==> src/rtl/bus_switch_arb.sv <==
// Multi-channel registered bus switch: picks one enabled channel per cycle (fixed-priority or round-robin).
// Latency: 1 cycle from in_en/in_data sampled to out_* registered; all outputs are flops.
// Backpressure: none; a new selection every cycle, losing requests are dropped. Macro BUS_SWITCH_HOLD_EN holds out_data when idle.
module bus_switch_arb #(
    parameter int WIDTH    = 8,
    parameter int CHANNELS = 4,
    parameter int ARB_MODE = 0,
    localparam int SW      = $clog2(CHANNELS)
) (
    input  logic                      clk,
    input  logic                      rst_n,
    input  logic [CHANNELS*WIDTH-1:0] in_data,
    input  logic [CHANNELS-1:0]       in_en,
    output logic [WIDTH-1:0]          out_data,
    output logic                      out_valid,
    output logic [SW-1:0]             out_sel,
    output logic [CHANNELS-1:0]       grant,
    output logic                      conflict
);

    // Round-robin pointer: highest-priority channel for the next search.
    logic [SW-1:0]       ptr;

    logic                found;
    logic [SW-1:0]       win;
    logic [SW:0]         base_w;
    logic [SW:0]         idx_w;
    logic [CHANNELS-1:0] gnt_nxt;
    logic [WIDTH-1:0]    sel_data;
    logic [SW-1:0]       ptr_nxt;
    logic                conflict_nxt;

    // Search CHANNELS positions starting at base (ptr in RR mode, 0 otherwise), wrapping mod CHANNELS.
    // The extra index bit keeps base+i from overflowing before the wrap subtraction, so
    // non-power-of-2 channel counts never produce an out-of-range index.
    always_comb begin
        found  = 1'b0;
        win    = '0;
        idx_w  = '0;
        base_w = (ARB_MODE == 1) ? {1'b0, ptr} : '0;
        for (int i = 0; i < CHANNELS; i++) begin
            idx_w = base_w + (SW+1)'(i);
            if (idx_w >= (SW+1)'(CHANNELS)) begin
                idx_w = idx_w - (SW+1)'(CHANNELS);
            end
            if (!found && in_en[idx_w[SW-1:0]]) begin
                found = 1'b1;
                win   = idx_w[SW-1:0];
            end
        end
    end

    // One-hot grant, AND-OR data mux over the grant, next pointer and contention flag.
    always_comb begin
        gnt_nxt  = found ? (CHANNELS'(1) << win) : '0;
        sel_data = '0;
        for (int k = 0; k < CHANNELS; k++) begin
            if (gnt_nxt[k]) begin
                sel_data = sel_data | in_data[k*WIDTH +: WIDTH];
            end
        end
        ptr_nxt      = (win == SW'(CHANNELS-1)) ? '0 : win + 1'b1;
        // Two or more bits set iff clearing the lowest set bit leaves something behind.
        conflict_nxt = |(in_en & (in_en - CHANNELS'(1)));
    end

    // Register the selection; pointer only advances on a grant.
    always_ff @(posedge clk or negedge rst_n) begin
        if (!rst_n) begin
            out_data  <= '0;
            out_valid <= 1'b0;
            out_sel   <= '0;
            grant     <= '0;
            conflict  <= 1'b0;
            ptr       <= '0;
        end else begin
            out_valid <= found;
            out_sel   <= found ? win : '0;
            grant     <= gnt_nxt;
            conflict  <= conflict_nxt;
            if (found) begin
                ptr <= ptr_nxt;
            end
`ifdef BUS_SWITCH_HOLD_EN
            if (found) begin
                out_data <= sel_data;
            end
`else
            out_data <= found ? sel_data : '0;
`endif
        end
    end

endmodule

==> config.mk <==
export PLATFORM = ihp-sg13g2
export DESIGN_NAME = bus_switch_arb
export DESIGN_NICKNAME = d
export VERILOG_FILES = /design/src/rtl/bus_switch_arb.sv
export SDC_FILE = /design/constraint.sdc
export NUM_CORES = 1
export LEC_CHECK = 0
export BUFFER_PORTS_ARGS = -buffer_cell sg13g2_buf_2
export CAP_MARGIN = 20
export CORE_AREA = 18 18 81 84
export DETAILED_ROUTE_END_ITERATION = 10
export DIE_AREA = 0 0 99 102
export PLACE_DENSITY = 0.69
export SLEW_MARGIN = 20
export SYNTH_ARGS = -nofsm -noshare
export SYNTH_HDL_FRONTEND = slang
export SYNTH_SLANG_ARGS = --single-unit
==> constraint.sdc <==
create_clock -name clk -period 0.8 [get_ports clk]
set_input_delay 0.08 -clock clk [delete_from_list [all_inputs] [get_ports clk]]
set_output_delay 0.08 -clock clk [all_outputs]
set_load 0.01 [all_outputs]
Word level (Yosys, flattened, before mapping). Cells that the tools add are included. Widths: inputs -> output; s select.

Register bits after elaboration: 16. Bits in latches: 0. RAM bits: 0. Memory bits (read-only): 0. Bits of input ports: 38. Output and inout bits: 16. Logic and storage cells: 32. Memories: 0.

Add/sub/neg operators: 1. $mul: 0. Div/mod/pow operators: 0. Order comparisons: 0. Equal/unequal tests: 0. Shift-type cells: 1. Mux-type cells: 14. Bitwise gates (word level): 4. Reduce and logical (&&, ||, !) cells: 7.

Operators with widths (count): $mux 8 (5); $or 8x8->8 (3); $mux 2 (3); $mux 1 (5); $and 4x4->4 (1); $mux 4 (1); $reduce_or 4->1 (1); $shl 1x2->4 const A (1); $sub 4x1->4 const B (1); $logic_and 1x1->1 (3); $logic_not 1->1 (3).

Longest topological paths before layout.
Depth in word-level cells: 20. Mapped depth: 5. Mapped depth without buffers: 3.

Least setup slack after synthesis. Ideal clock, no wire load.

Kind: input to register. Start: input port in_en[2]. End: register out_data[0]. Library setup time: 116 ps. Arrival: 474 ps. Required time: 684 ps. Slack: 209 ps. Stages on the path: 5. Path buffers: 2. Cell sequence: buf_8 > inv_8 > and3_2 > buf_8 > a21o_1.

Elaborated cells between the ends (all ways): 17. Those cells by class: shift: 1; mux: 10; bitwise: 3; reduce/logical: 3.

RTL lines: from (decl) (line 13) `input logic [CHANNELS-1:0] in_en,`; $logic_and 1x1->1 * (line 46) `if (!found && in_en[idx_w[SW-1:0]]) begin`; $mux 1 (line 46); $logic_not 1->1 (line 46); $logic_and 1x1->1 (line 46); $mux 2 (line 46); $shl 1x2->4 (line 55) `gnt_nxt = found ? (CHANNELS'(1) << win) : '0;`; $mux 4 * (line 55); net gnt_nxt[3] (line 28) `logic [CHANNELS-1:0] gnt_nxt;`; $mux 8 * (line 58) `if (gnt_nxt[k]) begin`; $mux 8 * (line 89) `out_data <= found ? sel_data : '0;`; to (signal assigned) (line 89); to (decl) (line 14) `output logic [WIDTH-1:0] out_data,`.

The timed path passes the listed nets; every way through them passes the cells marked *.

Worst setup path in the final report.
Start: input port in_en[1]. End: register out_data[1].

Cells in the longest elaborated chain, start to end: 18. Elaborated cells between the ends (all ways): 21. Those cells by class: shift: 1; mux: 12; bitwise: 3; reduce/logical: 5.

RTL lines: $logic_and 1x1->1 * (line 46); $mux 1 (line 46); $logic_not 1->1 (line 46); $logic_and 1x1->1 (line 46); $mux 1 (line 46); $logic_not 1->1 (line 46); $logic_and 1x1->1 (line 46); $mux 2 (line 46); (+2 left out); $mux 8 (line 58); $or 8x8->8 (line 59) `sel_data = sel_data | in_data[k*WIDTH +: WIDTH];`; $mux 8 (line 58); $or 8x8->8 (line 59); $mux 8 (line 58); $or 8x8->8 (line 59); $mux 8 (line 58); $mux 8 * (line 89).

Mark *: on every way between the ends. The rest lies on a longest branch, timed or not.

==> flow_metrics.py <==
metrics = {
    "die": {
        "taps": 0,
        "die_h_um": 102,
        "die-area_um2": 10100,
        "start_util_pct": 36.1,
        "fp.dieW_um": 99,
        "placement_rows": 17,
        "io_pins": 54,
        "core_area_um2": 4010,
    },
    "finish": {
        "syn_to_final_growth_pct": 35.2,
        "finalNonFillerCells": 138,
        "multi_input_area_um2": 470,
        "seqCellArea_um2": 784,
        "nFillCells": 239,
        "nets": 178,
        "antenna_cells": 0,
        "drive_above_1_share_pct": 47.8,
    },
    "sta": {
        "drv_slew": 0,
        "drv_fanout": 0,
        "maxSlewHeadroom_pct": 94.0,
        "fin_crit_ns": 0.625,
        "timing.final.crit_share_pct": 78.1,
        "clock.fmax_mhz": 1600,
        "hold_viol_final": 0,
        "tightest_slew_ns": 0.150,
        "setup_viol": 0,
        "rsz0062_at_grt": "no",
    },
    "drt": {
        "drtAntennaViolNets": 0,
        "vias": 713,
        "dr.pass1.iters": 2,
        "wirelength_um": 3540,
        "route.detailed.drc": 0,
        "wl_per_cell_um": 25.7,
        "drt_iter0_drc": 32,
        "routed_via_density": 5.17,
    },
    "worst_setup_path": {
        "critPathKind": "in -> reg",
        "start_kind": "input pin",
        "cp_max_fo": 7,
        "worst_setup_path_end_kind": "flip-flop",
        "cp.arrival_ns": 0.70,
        "worstPathRequired_ns": 0.87,
    },
    "place": {
        "port_buffers": 53,
        "placed_cells": 132,
        "dp_hpwl_um": 3010,
        "gp_congestion": 0.536,
    },
    "clock_tree": {
        "cts_buffers": 5,
        "cts.sinks": 16,
        "ctsResizeCount": 0,
        "root_buffer": "buf_2",
        "htreeDepth": 2,
        "cts_hold_buf": 0,
        "cts_tree": "built",
        "cts_setup_buffers": 0,
        "clk_pin_slew_worst_paths_ns": 0.05,
        "cts_buffer_depth": 2,
    },
    "logic_synthesis": {
        "synth_area_leaders": "dfrbpq_1, buf_8, a21o_1",
        "synth_top_area_share_pct": 54.1,
        "ys_ff_latch": 16,
        "ys_warn_count": 1,
        "syn_nets": 112,
        "ys_seq_area_share_pct": 54.1,
        "syn-instance-count": 74,
        "synth.cell_area_um2": 1450,
        "yosysTopAreaCell": "dfrbpq_1",
        "synth_cell_types": 17,
        "avgSynthCellArea_um2": 19.6,
    },
    "power": {
        "p_leak_uw": 0.141,
        "p_per_area_nw_per_um2": 838,
        "ir_drop_uv": 2340,
        "finalPower_uw": 1640,
    },
    "global_routing": {
        "grt_max_degree": 9,
        "grt_pass1_wl_um": 5530,
        "grt_overflow": 0,
        "antenna_found_initial": 0,
        "gr-usage-all-layers_pct": 5.30,
        "grt_pass1_vias": 806,
    },
    "job": {
        "drv_cap": 0,
    },
    "status": {
        "status": "completed",
    },
    "hold_path": {
        "hp-class": "in -> reg",
    },
}
==> state kept, by name, summed over array words and instances (netlist names) <==
| signal | count |
|---|---|
| out_data | 8 |
| conflict | 1 |
| out_sel | 2 |
| grant | 4 |
| out_valid | 1 |
==> layout by cell type (no fill, tap or decap) <==
cell type,count
buf_2,60
dfrbpq_1,16
a21oi_1,9
a22oi_1,8
a21o_1,8
inv_1,8
nand3b_1,8
buf_1,8
nor2b_1,2
or2_2,2
inv_8,1
nor2_2,1
and3_2,1
and2_1,1
nor3_1,1
nand2_1,1
o21ai_1,1
dlygate4sd3_1,1
buf_8,1
==> synth_stat cells <==
library cell  count
or2_2             2
inv_8             1
nand2_1           1
a22oi_1           8
nor2b_1           2
nor2_2            1
nand3b_1          8
inv_1             8
dfrbpq_1         16
nor3_1            1
and2_1            1
a21oi_1           9
buf_8             5
and3_2            1
o21ai_1           1
a21o_1            8
buf_4             1
==> worst paths after layout <==
| path | start | to | slack [ns] | cells past startpoint |
|---|---|---|---|---|
| worst min-delay path | in_data[24] | out_data[0] | 0.08 | 2 |
| worst max-delay path | in_en[1] | out_data[1] | 0.18 | 6 |
| max in group asynchronous | rst_n | grant[3] | 0.49 | 2 |
| min in group asynchronous | rst_n | grant[2] | 0.11 | 1 |
==> through the flow <==
step                      utilization [%]  hold WS (ns)  setup TNS [ns]  setup slack (ns)  instance area, um2
after floorplan                         -         0.112               0             0.209                1450
after detailed placement             47.3         0.199        -0.00113          -0.00113                1900
after global routing                 48.8        0.0584               0             0.130                1960
after CTS                            48.4      0.000187               0             0.197                1940
final                                48.8        0.0801               0             0.175                1960
after global placement               47.3         0.197               0            0.0608                1900
==> power breakdown <==
group | switching, uW | total, uW | internal, uW
clock network | 162 | 285 | 123
logic | 103 | 230 | 127
registers | 9.36 | 1130 | 1120
==> cells by family (layout without fill, tap and decap cells) <==
logic type	count (synthesis)	count (layout)	share of synthesized area, %
flip-flops	16	16	54.1
buffers and inverters	15	79	13.4
AND/OR/NAND/NOR	17	17	13.2
AO/OA/AOI/OAI	26	26	19.3
==> layout make-up <==
cell class / count / area share (%)
repair buffers: 65 / 30.5
clock buffers: 5 / 2.32
multi-input cells: 43 / 24.0
inverters: 9 / 3.15
flip-flops and latches: 16 / 40.0
==> routing by layer <==
| layer | wire [um] | global-route usage [%] | vias up |
|---|---|---|---|
| Metal2 | 1880 | 13.6 | 312 |
| Metal5 | 0 | 0 | - |
| Metal4 | 9 | 0 | 0 |
| Metal1 | - | - | 397 |
| Metal3 | 1650 | 8.10 | 4 |
==> critical path: stages <==
cell	delay, ns
buf_2	0.08
buf_1	0.12
buf_1	0.11
a21oi_1	0.10
a22oi_1	0.08
a21o_1	0.12
(Power assumes the default switching activity.)
